$ cat config.mk
export PLATFORM = ihp-sg13g2
export DESIGN_NAME = rca_seq_ctrl_flat
export DESIGN_NICKNAME = d
export VERILOG_FILES = /design/src/rtl/rca_seq_ctrl_if.sv /design/src/rtl/rca_seq_ctrl.sv /design/src/flat_wrapper.sv
export SDC_FILE = /design/constraint.sdc
export NUM_CORES = 1
export LEC_CHECK = 0
export ABC_AREA = 1
export BUFFER_PORTS_ARGS = -buffer_cell sg13g2_buf_4
export CORE_AREA = 18 18 120 123
export DETAILED_ROUTE_END_ITERATION = 8
export DIE_AREA = 0 0 138 141
export HOLD_SLACK_MARGIN = 0.02
export PLACE_DENSITY = 0.76
export SETUP_SLACK_MARGIN = 0.1
export SLEW_MARGIN = 15
export SYNTH_ARGS = -nofsm -noshare
export SYNTH_HDL_FRONTEND = slang
export SYNTH_SLANG_ARGS = --single-unit
$ cat constraint.sdc
create_clock -name clk -period 1.5 [get_ports clk]
set_input_delay 0.3 -clock clk [delete_from_list [all_inputs] [get_ports clk]]
set_output_delay 0.3 -clock clk [all_outputs]
set_load 0.1 [all_outputs]
$ cat src/rtl/rca_seq_ctrl_if.sv
// Request/result handshake bundle for the multi-precision add/subtract sequencer.
// The master is the requesting datapath; the slave is the sequencer.
interface rca_seq_ctrl_if #(
  parameter int SIZE  = 4,
  parameter int WORDS = 4
);
  localparam int W = SIZE * WORDS;

  logic         req_valid;
  logic         req_ready;
  logic [W-1:0] req_a;
  logic [W-1:0] req_b;
  logic         req_cin;
  logic         req_sub;

  logic         res_valid;
  logic         res_ready;
  logic [W-1:0] res_sum;
  logic         res_cout;
  logic         res_ovf;

  modport master (
    output req_valid, req_a, req_b, req_cin, req_sub, res_ready,
    input  req_ready, res_valid, res_sum, res_cout, res_ovf
  );

  modport slave (
    input  req_valid, req_a, req_b, req_cin, req_sub, res_ready,
    output req_ready, res_valid, res_sum, res_cout, res_ovf
  );
endinterface

$ cat src/rtl/rca_seq_ctrl.sv
// Multi-precision add/subtract sequencer. Walks one external SIZE-bit ripple
// carry adder slice across WORDS cycles, LSB slice first, carrying between
// slices through a register so the adder remains a pure combinational block.
module rca_seq_ctrl #(
  parameter int SIZE  = 4,
  parameter int WORDS = 4
) (
  input  logic            clk,
  input  logic            rst,
  rca_seq_ctrl_if.slave   bus,
  output logic            busy,
  output logic [SIZE-1:0] add_a,
  output logic [SIZE-1:0] add_b,
  output logic            add_cin,
  input  logic [SIZE-1:0] add_s,
  input  logic            add_cout
);

  localparam int W  = SIZE * WORDS;
  // Keep the index at least one bit wide so WORDS=1 still elaborates.
  localparam int IW = (WORDS > 1) ? $clog2(WORDS) : 1;

  typedef enum logic [1:0] {
    IDLE = 2'd0,
    RUN  = 2'd1,
    DONE = 2'd2
  } state_t;

  state_t          state_reg;
  logic [IW-1:0]   idx_reg;
  logic            carry_reg;
  logic [W-1:0]    a_reg;
  logic [W-1:0]    b_reg;      // already inverted for subtract
  logic [W-1:0]    sum_reg;
  logic            cout_reg;
  logic            ovf_reg;
  logic            req_ready_reg;
  logic            res_valid_reg;
  logic            busy_reg;

  // Slice views of the captured operands, indexed by the running slice number.
  logic [SIZE-1:0] a_words [WORDS];
  logic [SIZE-1:0] b_words [WORDS];

  genvar gi;
  generate
    for (gi = 0; gi < WORDS; gi++) begin : g_slice
      assign a_words[gi] = a_reg[gi*SIZE +: SIZE];
      assign b_words[gi] = b_reg[gi*SIZE +: SIZE];
    end
  endgenerate

  // Present the current slice to the adder only while running; zero otherwise.
  always_comb begin
    add_a   = '0;
    add_b   = '0;
    add_cin = 1'b0;
    if (state_reg == RUN) begin
      add_a   = a_words[idx_reg];
      add_b   = b_words[idx_reg];
      add_cin = carry_reg;
    end
  end

  // Sequencer FSM: capture, ripple slice by slice, then hold the result.
  always_ff @(posedge clk or posedge rst) begin
    if (rst) begin
      state_reg     <= IDLE;
      idx_reg       <= '0;
      carry_reg     <= 1'b0;
      a_reg         <= '0;
      b_reg         <= '0;
      sum_reg       <= '0;
      cout_reg      <= 1'b0;
      ovf_reg       <= 1'b0;
      req_ready_reg <= 1'b1;
      res_valid_reg <= 1'b0;
      busy_reg      <= 1'b0;
    end else begin
      case (state_reg)
        IDLE: begin
          if (bus.req_valid) begin
            a_reg         <= bus.req_a;
            b_reg         <= bus.req_sub ? ~bus.req_b : bus.req_b;
            // Subtract is A + ~B + 1, so the caller's carry-in is dropped.
            carry_reg     <= bus.req_sub ? 1'b1 : bus.req_cin;
            idx_reg       <= '0;
            cout_reg      <= 1'b0;
            ovf_reg       <= 1'b0;
            req_ready_reg <= 1'b0;
            busy_reg      <= 1'b1;
            state_reg     <= RUN;
          end
        end
        RUN: begin
          for (int i = 0; i < WORDS; i++) begin
            if (idx_reg == IW'(i)) sum_reg[i*SIZE +: SIZE] <= add_s;
          end
          carry_reg <= add_cout;
          if (idx_reg == IW'(WORDS - 1)) begin
            // The MSB slice sum arrives now, so overflow is resolved on this edge.
            cout_reg      <= add_cout;
            ovf_reg       <= (a_reg[W-1] == b_reg[W-1]) &&
                             (add_s[SIZE-1] != a_reg[W-1]);
            res_valid_reg <= 1'b1;
            state_reg     <= DONE;
          end else begin
            idx_reg <= idx_reg + 1'b1;
          end
        end
        DONE: begin
          if (bus.res_ready) begin
            res_valid_reg <= 1'b0;
            req_ready_reg <= 1'b1;
            busy_reg      <= 1'b0;
            idx_reg       <= '0;
            state_reg     <= IDLE;
          end
        end
        default: begin
          state_reg     <= IDLE;
          req_ready_reg <= 1'b1;
          res_valid_reg <= 1'b0;
          busy_reg      <= 1'b0;
        end
      endcase
    end
  end

  assign bus.req_ready = req_ready_reg;
  assign bus.res_valid = res_valid_reg;
  assign bus.res_sum   = sum_reg;
  assign bus.res_cout  = cout_reg;
  assign bus.res_ovf   = ovf_reg;
  assign busy          = busy_reg;

endmodule
$ cat src/flat_wrapper.sv
// flat-port wrapper written by rule: the top's interface ports become plain ports
module rca_seq_ctrl_flat 
#(
  parameter int SIZE  = 4,
  parameter int WORDS = 4
)
  (clk, rst, busy, add_a, add_b, add_cin, add_s, add_cout, bus_req_valid, bus_req_a, bus_req_b, bus_req_cin, bus_req_sub, bus_res_ready, bus_req_ready, bus_res_valid, bus_res_sum, bus_res_cout, bus_res_ovf);
  rca_seq_ctrl_if #(.SIZE(SIZE), .WORDS(WORDS)) bus_i ();
  input  logic clk;
  input  logic rst;
  output logic busy;
  output logic [SIZE-1:0] add_a;
  output logic [SIZE-1:0] add_b;
  output logic add_cin;
  input  logic [SIZE-1:0] add_s;
  input  logic add_cout;
  input wire logic [$bits(bus_i.req_valid)-1:0] bus_req_valid;
  input wire logic [$bits(bus_i.req_a)-1:0] bus_req_a;
  input wire logic [$bits(bus_i.req_b)-1:0] bus_req_b;
  input wire logic [$bits(bus_i.req_cin)-1:0] bus_req_cin;
  input wire logic [$bits(bus_i.req_sub)-1:0] bus_req_sub;
  input wire logic [$bits(bus_i.res_ready)-1:0] bus_res_ready;
  output wire logic [$bits(bus_i.req_ready)-1:0] bus_req_ready;
  output wire logic [$bits(bus_i.res_valid)-1:0] bus_res_valid;
  output wire logic [$bits(bus_i.res_sum)-1:0] bus_res_sum;
  output wire logic [$bits(bus_i.res_cout)-1:0] bus_res_cout;
  output wire logic [$bits(bus_i.res_ovf)-1:0] bus_res_ovf;
  assign bus_i.req_valid = bus_req_valid;
  assign bus_i.req_a = bus_req_a;
  assign bus_i.req_b = bus_req_b;
  assign bus_i.req_cin = bus_req_cin;
  assign bus_i.req_sub = bus_req_sub;
  assign bus_i.res_ready = bus_res_ready;
  assign bus_req_ready = bus_i.req_ready;
  assign bus_res_valid = bus_i.res_valid;
  assign bus_res_sum = bus_i.res_sum;
  assign bus_res_cout = bus_i.res_cout;
  assign bus_res_ovf = bus_i.res_ovf;
  rca_seq_ctrl #(.SIZE(SIZE), .WORDS(WORDS)) u_core (.clk(clk), .rst(rst), .bus(bus_i), .busy(busy), .add_a(add_a), .add_b(add_b), .add_cin(add_cin), .add_s(add_s), .add_cout(add_cout));
endmodule
Word level (Yosys, flattened, before mapping) --
Index checks and enable logic that the tools add are counted.
Operators by class: add/sub/neg operators 1, order comparisons 1, equal/unequal tests 11, reductions and logical operators 16, bitwise logic cells 4, multiplexer cells 32
Operators with widths (count):
- 2-to-1 mux 4 bit | 6
- binary-select mux 4 bit (select 2 bit) | 2
- 2-to-1 mux 16 bit | 1
- NOT 16 bit | 1
- one-hot mux 2 bit (3 select lines) | 2
- AND reduction 2 bit | 6
- AND reduction 3 bit | 4
- 2-to-1 mux 1 bit | 10
- 2-to-1 mux 2 bit | 5
- one-hot mux 1 bit (3 select lines) | 3
- != test 2 bit, second input constant | 4
- == test 2 bit, second input constant | 3
- one-hot mux 1 bit (2 select lines) | 3
- == test 2 x 1 -> 1 bit, second input constant | 2
- zero test 2 bit | 2
- AND reduction 4 bit | 1
- greater-or-equal comparator 3 bit, second input constant | 1
- NOT 2 -> 3 bit | 1
- nonzero test 3 bit | 1
- adder 2 x 1 -> 2 bit, second input constant | 1
- NOT 1 bit | 2
- nonzero test 2 bit | 1
- == test 1 bit | 1
- logical AND 1 bit | 1
- != test 1 bit | 1
Word-level totals: output and inout bits 30, input port bits 43, logic and storage cells 79, bits in registers 58

Depth between registers and ports, before layout --
Gate-level depths: netlist (run 1).
depth after elaboration 5, depth in mapped cells 7, depth with buffers taken out 7

Worst setup path after synthesis (run 1) --
OpenSTA, ideal clock, no wires.
path kind reg2out, start point register u_core.idx_reg[1], end point output add_a[0], buffers on the path 0, required time 1200 ps, arrival time 1156 ps, stages on the path, launching flop included 5, slack 44 ps, cells stage by stage dfrbpq_1 -> nand2_2 -> inv_1 -> a22oi_1 -> a21oi_1
On the way: word-level cells in the longest chain between the ends 5
Ends and longest elaborated chain:
- start: declaration | line rca_seq_ctrl.sv:30 | logic [IW-1:0] idx_reg;
- start signal: assignment | line rca_seq_ctrl.sv:108 | idx_reg <= idx_reg + 1'b1;
- NOT 2 -> 3 bit (not written as such) | line rca_seq_ctrl.sv:59 | add_a = a_words[idx_reg];
- binary-select mux 4 bit (select 2 bit) | line rca_seq_ctrl.sv:59
- 2-to-1 mux 4 bit (not written as such) (2 in a row) | line rca_seq_ctrl.sv:59
- 2-to-1 mux 4 bit | line rca_seq_ctrl.sv:58 | if (state_reg == RUN) begin
- end: declaration | line flat_wrapper.sv:12 | output logic [SIZE-1:0] add_a;
No other way between the ends. The select of a mux whose other input is x is not followed.

Final worst setup path (run 1) --
start point register u_core.idx_reg[0], end point output add_a[3]
The elaborated chain is that of the path after synthesis.

==> summary.txt, run 1 <==
Run status
  – Outcome: complete, but fails checks
  – Violated checks: max-fanout violations

Yosys
  – Share of the synthesized area in the top cell type: 0.589
  – Syn Nets: about 310
  – Synth top area cells: dfrbpq_1 59%, nand2_1 6.8%, o21ai_1 6.2%
  – Register area share after synthesis: 0.589
  – Leading area contributor after synthesis: dfrbpq_1
  – Top_reg_cell synth: dfrbpq_1
  – Syn_area_per_cell: 18.1 um2
  – Post-synth top cells: 58 x dfrbpq_1, 45 x nand2_1, 33 x o21ai_1
  – Synth warn: 1
  – Syn Std Cell Area: 0.00482 mm2
  – Synth Instances: 266
  – Synth Register Bits: 58
  – Count of cell types in the netlist: 24
  – Top-count cell post-synth: dfrbpq_1

Clock network
  – Hold_buf cts: 0
  – CTS root buf: buf_4
  – CTS Buf Count: 17
  – TritonCTS clock tree: done
  – CTS Buffer Depth: 2
  – TritonCTS sink count: 58
  – Clock Pin Slew Worst Setup and Hold Paths: approximately 0.030 ns
  – H-Tree Level Count: 4
  – Clock Latency Late Sink: 0.33 ns

Floorplanning
  – # Taps: 0
  – Row count: 27
  – Core ar.: roughly 0.010 mm2
  – Die area: 0.0195 mm2
  – I/O pins: 73
  – Starting Density: 0.465
  – Die Span Y: 141 um
  – Die Wd: 138 um

Final layout
  – Diode count: 0
  – Area Growth Syn to Fin: 40.5%
  – Proportion of layout cells with a drive suffix above 1: 0.363
  – Nets: about 430

Timing
  – Post-route setup slack: between 0.07 and 0.08 ns
  – Hold Vio Cnt, Final: 0
  – Setup TNS Final: 0 ns
  – Crit share post-route: 0.949
  – Worst Clk Skew: 0.00364 ns
  – Max-fanout violation count: 1
  – Setup violations, final: 0
  – RSZ-0062 raised after global routing: yes
  – Minimum clock period: about 1.4 ns
  – Fmax: 703 MHz
  – Count of pins over their slew limit: 0
  – Slew headroom: 0.842
  – Worst slew pin tran: 0.397 ns

Routing
  – DRC: 0
  – Post-DR vias/cell: 5.63
  – Starting DRT DRC Count: 121
  – Vias: ~2200
  – Number of detailed-route iterations in the first pass: 4
  – WL final: 9.98 mm
  – ANT nets after route: 0
  – Avg WL per Cell: 25.3 um

Place
  – Worst slack, placed: around 0.20 ns
  – IO Port Bufs: 72
  – Detail Placement HPWL: about 7.7 mm
  – Placer Congestion: 0.528

Setup path
  – Critical Path AT: roughly 1.1 ns
  – Critical R2R Launch: u_core.state_reg[1]
  – Crit. End Element: output port
  – CP max FO: 6
  – Req. time, crit path: 1.20 ns
  – Critical path startpoint: u_core.idx_reg[0]
  – CP Class: register to output port
  – Startpoint types: register

Power and ir drop
  – Worst vdd ir: 0.0129 V
  – Pwr Density: approximately 1200 mW/mm2
  – Leakage: 286 nW
  – Design Power: 8.46 mW

GRT
  – GRT overflow: 0
  – Vias in the first global route: 2250
  – GRT Util Overall: 0.0727
  – Initial antenna violation count: 0
  – Pin count of the biggest net entering global routing: 17
  – First-pass GRT wire length: 15.2 mm

Run
  – Max-Cap Viols: 0

Worst hold path
  – Hold Crit Class: primary input to register
  – Hold Path Origin: bus_req_a[15]
metrics by stage:
step	util	hold WS (ns)	cells	cell area [um2]
after floorplan	-	0.265	266	4840
after global placement	0.577	0.274	357	6000
after detailed placement	0.577	0.280	357	6000
after CTS	0.634	0.137	384	6590
after global routing	0.653	0.123	394	6780
final	0.653	0.149	394	6780
cells in the final DEF (no fill, tap or decap):
cell,Yosys,layout
a22oi_1,8,8
inv_1,15,18
nor3_1,3,3
nor2b_2,0,4
inv_2,1,2
a21oi_1,27,11
buf_2,2,5
buf_4,4,67
buf_8,1,28
xnor2_1,16,16
nand2_1,45,45
dfrbpq_1,58,55
nand2_2,6,6
mux2_1,11,11
dfrbpq_2,0,3
nand2b_1,1,1
buf_1,3,32
nand3_1,3,3
nor2b_1,6,2
a21oi_2,0,16
nand3b_1,1,1
inv_4,2,4
nor2_1,15,11
nor2_2,3,7
o21ai_1,33,33
nand2b_2,1,1
or2_1,1,1
metal layers:
metal	vias to the layer above	wire (um)	GRT usage
Metal5	-	0	0
Metal4	0	225	0
Metal3	39	4400	0.114
Metal2	996	5360	0.187
Metal1	1185	-	-
logic make-up (layout without fill, tap and decap cells):
family | count (synthesis) | after routing | share of synthesized area
xor+xnor | 16 | 16 | 0.0481
compound gates | 68 | 68 | 0.131
simple gates | 85 | 85 | 0.143
flops | 58 | 58 | 0.589
mux | 11 | 11 | 0.0414
buf+inv | 28 | 156 | 0.0481
power breakdown:
part           internal [mW]  total [mW]  switching (mW)
Sequential              3.12        3.43           0.315
Clock                  0.814        1.26           0.443
Combinational           1.32        3.77            2.46
Total                   5.25        8.46            3.22
path summary, 6_finish.rpt:
kind                                    endpoint  slack [ns]  cells after the start
worst min register to register  u_core.b_reg[12]        0.29                      2
worst max-delay path                    add_a[3]        0.08                      6
max in group asynchronous        u_core.a_reg[0]        0.82                      4
worst max register to register   u_core.b_reg[3]        0.38                      5
worst min-delay path            u_core.a_reg[15]        0.15                      3
min in group asynchronous        u_core.a_reg[6]        0.21                      2
final cells by class:
cell class | instances | area (um2)
Fill cell | 504 | 3610
Sequential cell | 58 | 2850
Multi-Input combinational cell | 180 | 1870
Timing Repair Buffer | 115 | 1520
Clock buffer | 17 | 392
Inverter | 18 | 123
Clock inverter | 6 | 32.7
critical path: stages (launching register included):
cell      delay, ns
dfrbpq_2       0.23
nand2_2        0.10
inv_4          0.06
buf_8          0.08
a22oi_1        0.08
a21oi_2        0.11
buf_8          0.13
what timing repair did:
item,CTS,global route
gates resized for setup,24,24
pin swaps,5,9
setup buffers,4,10
setup endpoints to repair,8,9
(Power assumes the default switching activity.)
==> inputs of run 2 (changes only) <==
PLACE_DENSITY = 0.86   (was 0.76)
==> run 2 against run 1 <==
Hold slack improved by 0.0038 ns. Flip-flop and latch count unchanged. Non-clock buffer count decreased by 5. Power decreased by 0.98%. Highest routed layer unchanged. Critical endpoint is now add_a[1]. Die area is the same. Clock skew increased by 0.00070 ns. Final area shrank 0.99%. The run still ends with max-fanout violations unresolved. Worst setup slack better by 0.0076 ns. Cell count is 1.3% lower. First-iteration DRC count up 44%.
==> summary.txt, run 2 (synthesized netlist as in run 1, its figures left out) <==
GRT
  – GRT Util Overall: 0.0756
  – Pin count of the biggest net entering global routing: 17
  – Vias in the first global route: 2314
  – First-pass GRT wire length: 15.9 mm
  – GRT overflow: 0
  – Initial antenna violation count: 0

Floorplanning
  – Row count: 27
  – Die Span Y: ~140 um
  – Core ar.: 0.0104 mm2
  – Starting Density: 0.465
  – Die area: 0.0195 mm2
  – I/O pins: 73
  – # Taps: 0
  – Die Wd: between 100 and 150 um

Worst hold path
  – Hold EP: u_core.a_reg[9]
  – Worst hold path depth: 3
  – Hold Path Origin: bus_req_a[9]
  – Hold Crit Class: primary input to register

Run status
  – Violated checks: max-fanout violations
  – Outcome: complete, but fails checks

Setup path
  – CP Class: register to output port
  – R2r setup slk: 0.39 ns
  – CP max FO: 8
  – Critical Path AT: around 1.1 ns
  – Crit. End Element: output port
  – Critical R2R Launch: u_core.state_reg[0]
  – R2r worst-path depth: 5
  – Req. time, crit path: 1.20 ns
  – Worst r2r dst: u_core.a_reg[13]
  – Startpoint types: register

Timing
  – Setup TNS Final: 0 ns
  – Minimum clock period: approximately 1.4 ns
  – Hold Vio Cnt, Final: 0
  – Fmax: 707 MHz
  – Worst slew pin tran: 0.226 ns
  – RSZ-0062 raised after global routing: yes
  – Setup violations, final: 0
  – Worst Clk Skew: 0.00434 ns
  – Max-fanout violation count: 1
  – Crit share post-route: 0.944
  – Slew headroom: 0.910
  – Count of pins over their slew limit: 0

Routing
  – Avg WL per Cell: between 20 and 30 um
  – Number of detailed-route iterations in the first pass: 4
  – Starting DRT DRC Count: approximately 170
  – WL final: 10.1 mm
  – ANT nets after route: 0
  – Vias: 2211
  – Post-DR vias/cell: between 5 and 6
  – DRC: 0

Power and ir drop
  – Leakage: 293 nW
  – Design Power: about 8.4 mW
  – Pwr Density: roughly 1200 mW/mm2
  – Worst vdd ir: 0.0161 V

Clock network
  – CTS root buf: buf_4
  – H-Tree Level Count: 4
  – TritonCTS sink count: 58
  – Clock Pin Slew Worst Setup and Hold Paths: 0.03 ns
  – CTS Buffer Depth: 2
  – CTS Buf Count: 17
  – TritonCTS clock tree: done
  – Clock Latency Late Sink: 0.33 ns

Final layout
  – Nets: 428
  – Area Growth Syn to Fin: 39.2%
  – Diode count: 0
  – Commonest non-fill, non-tap cell in the layout: buf_4
  – Seq. cell area: 0.00284 mm2
  – Multi-input logic area: 0.00184 mm2
  – Most frequent cells in the layout: 65 x buf_4, 56 x dfrbpq_1, 45 x nand2_1
  – # fillers: 484
  – Proportion of layout cells with a drive suffix above 1: 0.342

Run
  – Max-Cap Viols: 0

Place
  – Placer Congestion: 0.536
  – IO Port Bufs: 72
  – Detail Placement HPWL: about 7.8 mm
-- run 2: how the worst max path moves through the flow --
stage	cells after the start	slack, ns	startpoint	end
floorplan	4	0.04	u_core.idx_reg[1]	add_a[3]
global placement	6	0.27	u_core.idx_reg[1]	add_a[1]
detailed placement	6	0.20	u_core.idx_reg[1]	add_b[0]
CTS	4	0.09	u_core.state_reg[0]	add_a[1]
global route	7	0.0008	u_core.idx_reg[0]	add_a[1]
finish	7	0.08	u_core.idx_reg[0]	add_a[1]
-- run 2: worst max-delay path, cell delays in order, from the launching register on --
cell,delay [ns]
dfrbpq_2,0.21
inv_4,0.04
nand2_2,0.06
buf_8,0.10
nor2_1,0.10
a21oi_2,0.06
a21oi_2,0.09
buf_8,0.13
-- run 2: power breakdown --
part / switching (mW) / internal, mW / total, mW
clock: 0.432 / 0.814 / 1.25
sequential: 0.294 / 3.12 / 3.41
combinational: 2.46 / 1.27 / 3.73
-- run 2: timing repair --
item                       4_1_cts  5_1_grt
setup buffers                    1        6
pin swaps                        2       12
setup endpoints to repair        8        8
hold buffers                     0        0
hold endpoints to repair         0        0
gates cloned                     0        0
gates resized for setup         30       12
-- run 2: final cells by class --
class | instances | area share
Sequential cell | 58 | 0.424
Multi-Input combinational cell | 180 | 0.275
Timing Repair Buffer | 110 | 0.221
Clock buffer | 17 | 0.0584
Inverter | 18 | 0.0178
Clock inverter | 6 | 0.00486
-- run 2: stage by stage --
stage               setup slack (ns)  cell area (um2)  hold WS (ns)  std cells   util
global route                0.000778             6710         0.119        389  0.646
global placement               0.266             6010         0.277        359  0.579
CTS                           0.0934             6610         0.133        383  0.637
finish                        0.0847             6710         0.153        389  0.646
detailed placement             0.204             6010         0.279        359  0.579
floorplan                     0.0435             4840         0.265        266      -
-- run 2: layer usage --
metal   routed length [um]  up-vias  GRT usage
Metal2                5430      975      0.197
Metal5                   0        -          0
Metal4                 327        0    0.00147
Metal3                4300       60      0.115
Metal1                   -     1176          -
==> inputs of run 3 (changes only) <==
ABC_AREA = not set   (was 1)
CORE_AREA = 30 30 133 136   (was 18 18 120 123)
DIE_AREA = 0 0 163 166   (was 0 0 138 141)
==> run 3 against run 2 <==
The flow still finishes with violations (max-fanout violations). First-iteration DRC count decreased by 45%. Hold slack improved by 0.0059 ns. Clock skew about the same. Critical path type unchanged.
==> summary.txt, run 3 <==
Setup path
  – CP max FO: 5
  – R2r worst-path depth: 4
  – CP Class: register to output port
  – Critical R2R Launch: u_core.state_reg[1]
  – Worst r2r dst: u_core.a_reg[12]
  – Critical path startpoint: u_core.idx_reg[1]
  – Req. time, crit path: about 1.2 ns
  – Critical Path AT: 1.06 ns
  – R2r setup slk: roughly 0.36 ns
  – Startpoint types: register
  – Crit. End Element: output port

Clock network
  – TritonCTS sink count: 58
  – TritonCTS clock tree: done
  – CTS root buf: buf_4
  – Hold_buf cts: 0
  – Clock Pin Slew Worst Setup and Hold Paths: roughly 0.030 ns
  – H-Tree Level Count: 4
  – Clock Latency Late Sink: 0.33 ns
  – CTS Buffer Depth: 2
  – CTS Buf Count: 17

Place
  – IO Port Bufs: 72
  – Detail Placement HPWL: just over 8 mm
  – Placed cell count: about 290
  – Placer Congestion: 0.528

Timing
  – Worst Clk Skew: 0.00433 ns
  – Hold Vio Cnt, Final: 0
  – Setup violations, final: 0
  – Worst slew pin tran: approximately 0.29 ns
  – Max-fanout violation count: 1
  – Count of pins over their slew limit: 0
  – Slew headroom: 0.884
  – Setup TNS Final: 0 ns
  – Minimum clock period: 1.36 ns
  – Fmax: around 730 MHz
  – Crit share post-route: 0.910
  – RSZ-0062 raised after global routing: yes

Yosys
  – Synth Instances: 200
  – Post-synth top cells: 58 x dfrbpq_1, 50 x mux2_1, 16 x xor2_1
  – Synth Register Bits: 58
  – Top_reg_cell synth: dfrbpq_1
  – Top-count cell post-synth: dfrbpq_1
  – Synth top area cells: dfrbpq_1 58%, mux2_1 18%, mux4_1 6.2%
  – Synth warn: 1
  – Leading area contributor after synthesis: dfrbpq_1
  – Register area share after synthesis: 0.575
  – Share of the synthesized area in the top cell type: 0.575
  – Syn Std Cell Area: approximately 0.0049 mm2
  – Count of cell types in the netlist: 24
  – Syn Nets: between 200 and 250
  – Syn_area_per_cell: 24.7 um2

Final layout
  – Diode count: 0
  – Area Growth Syn to Fin: 35.2%
  – Seq. cell area: about 0.0028 mm2
  – Commonest non-fill, non-tap cell in the layout: buf_4
  – Nets: 354
  – Proportion of layout cells with a drive suffix above 1: 0.343
  – Post-Layout Cell Count: 315
  – Multi-input logic area: 0.00191 mm2
  – # fillers: 496
  – Most frequent cells in the layout: 64 x buf_4, 54 x dfrbpq_1, 50 x mux2_1

Routing
  – Starting DRT DRC Count: 95
  – Number of detailed-route iterations in the first pass: 4
  – Post-DR vias/cell: 5.65
  – WL final: about 10 mm
  – Avg WL per Cell: 31.9 um
  – Vias: 1781
  – ANT nets after route: 0
  – DRC: 0

Worst hold path
  – Hold EP: u_core.a_reg[3]
  – Worst hold path depth: 2
  – Hold Crit Class: primary input to register
  – Hold Path Origin: bus_req_a[3]

Power and ir drop
  – Worst vdd ir: 0.0155 V
  – Design Power: 8.76 mW
  – Leakage: 301 nW
  – Pwr Density: between 1000 and 1500 mW/mm2

Floorplanning
  – Die Wd: 163 um
  – I/O pins: 73
  – Row count: 27
  – Die area: 0.0271 mm2
  – Core ar.: 0.0105 mm2
  – Starting Density: 0.471
  – Die Span Y: 166 um
  – # Taps: 0

GRT
  – GRT Util Overall: 0.0515
  – Initial antenna violation count: 0
  – Pin count of the biggest net entering global routing: 17
  – First-pass GRT wire length: 14.8 mm
  – Vias in the first global route: 1987
  – GRT overflow: 0

Run status
  – Violated checks: max-fanout violations
  – Outcome: complete, but fails checks

Run
  – Max-Cap Viols: 0
==> run 3: area by class of cell <==
| cell class | count | share of cell area |
|---|---|---|
| repair buffers | 104 | 0.217 |
| clock buffers | 17 | 0.0587 |
| clock inverters | 6 | 0.00489 |
| inverters | 7 | 0.00598 |
| flip-flops and latches | 58 | 0.427 |
| multi-input cells | 123 | 0.287 |
==> run 3: worst max-delay path by stage <==
stage | cells after the start | end | slack [ns]
finish | 3 | add_a[1] | 0.14
global route | 4 | add_a[0] | 0.07
CTS | 4 | add_a[3] | 0.10
detailed placement | 5 | u_core.a_reg[0] | 0.24
global placement | 4 | add_a[3] | 0.28
floorplan | 3 | add_b[0] | 0.24
==> run 3: layer usage <==
| layer | wire, um | global-route usage | share of wire | vias up |
|---|---|---|---|---|
| Metal4 | 89 | 0 | 0.0089 | 0 |
| Metal1 | - | - | - | 984 |
| Metal5 | 0 | 0 | 0 | - |
| Metal2 | 5300 | 0.125 | 0.53 | 777 |
| Metal3 | 4650 | 0.0848 | 0.46 | 20 |
==> run 3: power breakdown <==
part           internal, mW  switching [mW]
combinational          1.73            2.28
clock                 0.814           0.438
sequential             3.17           0.327
==> run 3: through the flow <==
step / cell area [um2] / util / hold slack [ns] / setup WS [ns]
2_1_floorplan: 4940 / - / 0.291 / 0.237
3_3_place_gp: 6040 / 0.576 / 0.301 / 0.276
3_5_place_dp: 6040 / 0.576 / 0.303 / 0.235
4_1_cts: 6600 / 0.629 / 0.148 / 0.105
5_1_grt: 6680 / 0.637 / 0.131 / 0.0748
6_report: 6680 / 0.637 / 0.159 / 0.135
==> run 3: cell families after synthesis <==
| kind of cell | count (synthesis) | share of synthesized area |
|---|---|---|
| mux | 58 | 0.245 |
| flops | 58 | 0.575 |
| simple gates | 31 | 0.0580 |
| buf+inv | 19 | 0.0375 |
| compound gates | 18 | 0.0367 |
| xor+xnor | 16 | 0.0470 |
==> run 3: timing repair <==
item	CTS	global route
gates resized for setup	14	10
endpoints found under the hold margin	0	0
gates cloned	0	0
setup buffers	4	2
pin swaps	0	6
setup endpoints to repair	9	9
==> run 3: critical path, cell delays in order (launching register included) <==
cell and delay [ns]:
dfrbpq_2 0.27, mux4_1 0.26, and2_1 0.10, buf_8 0.11
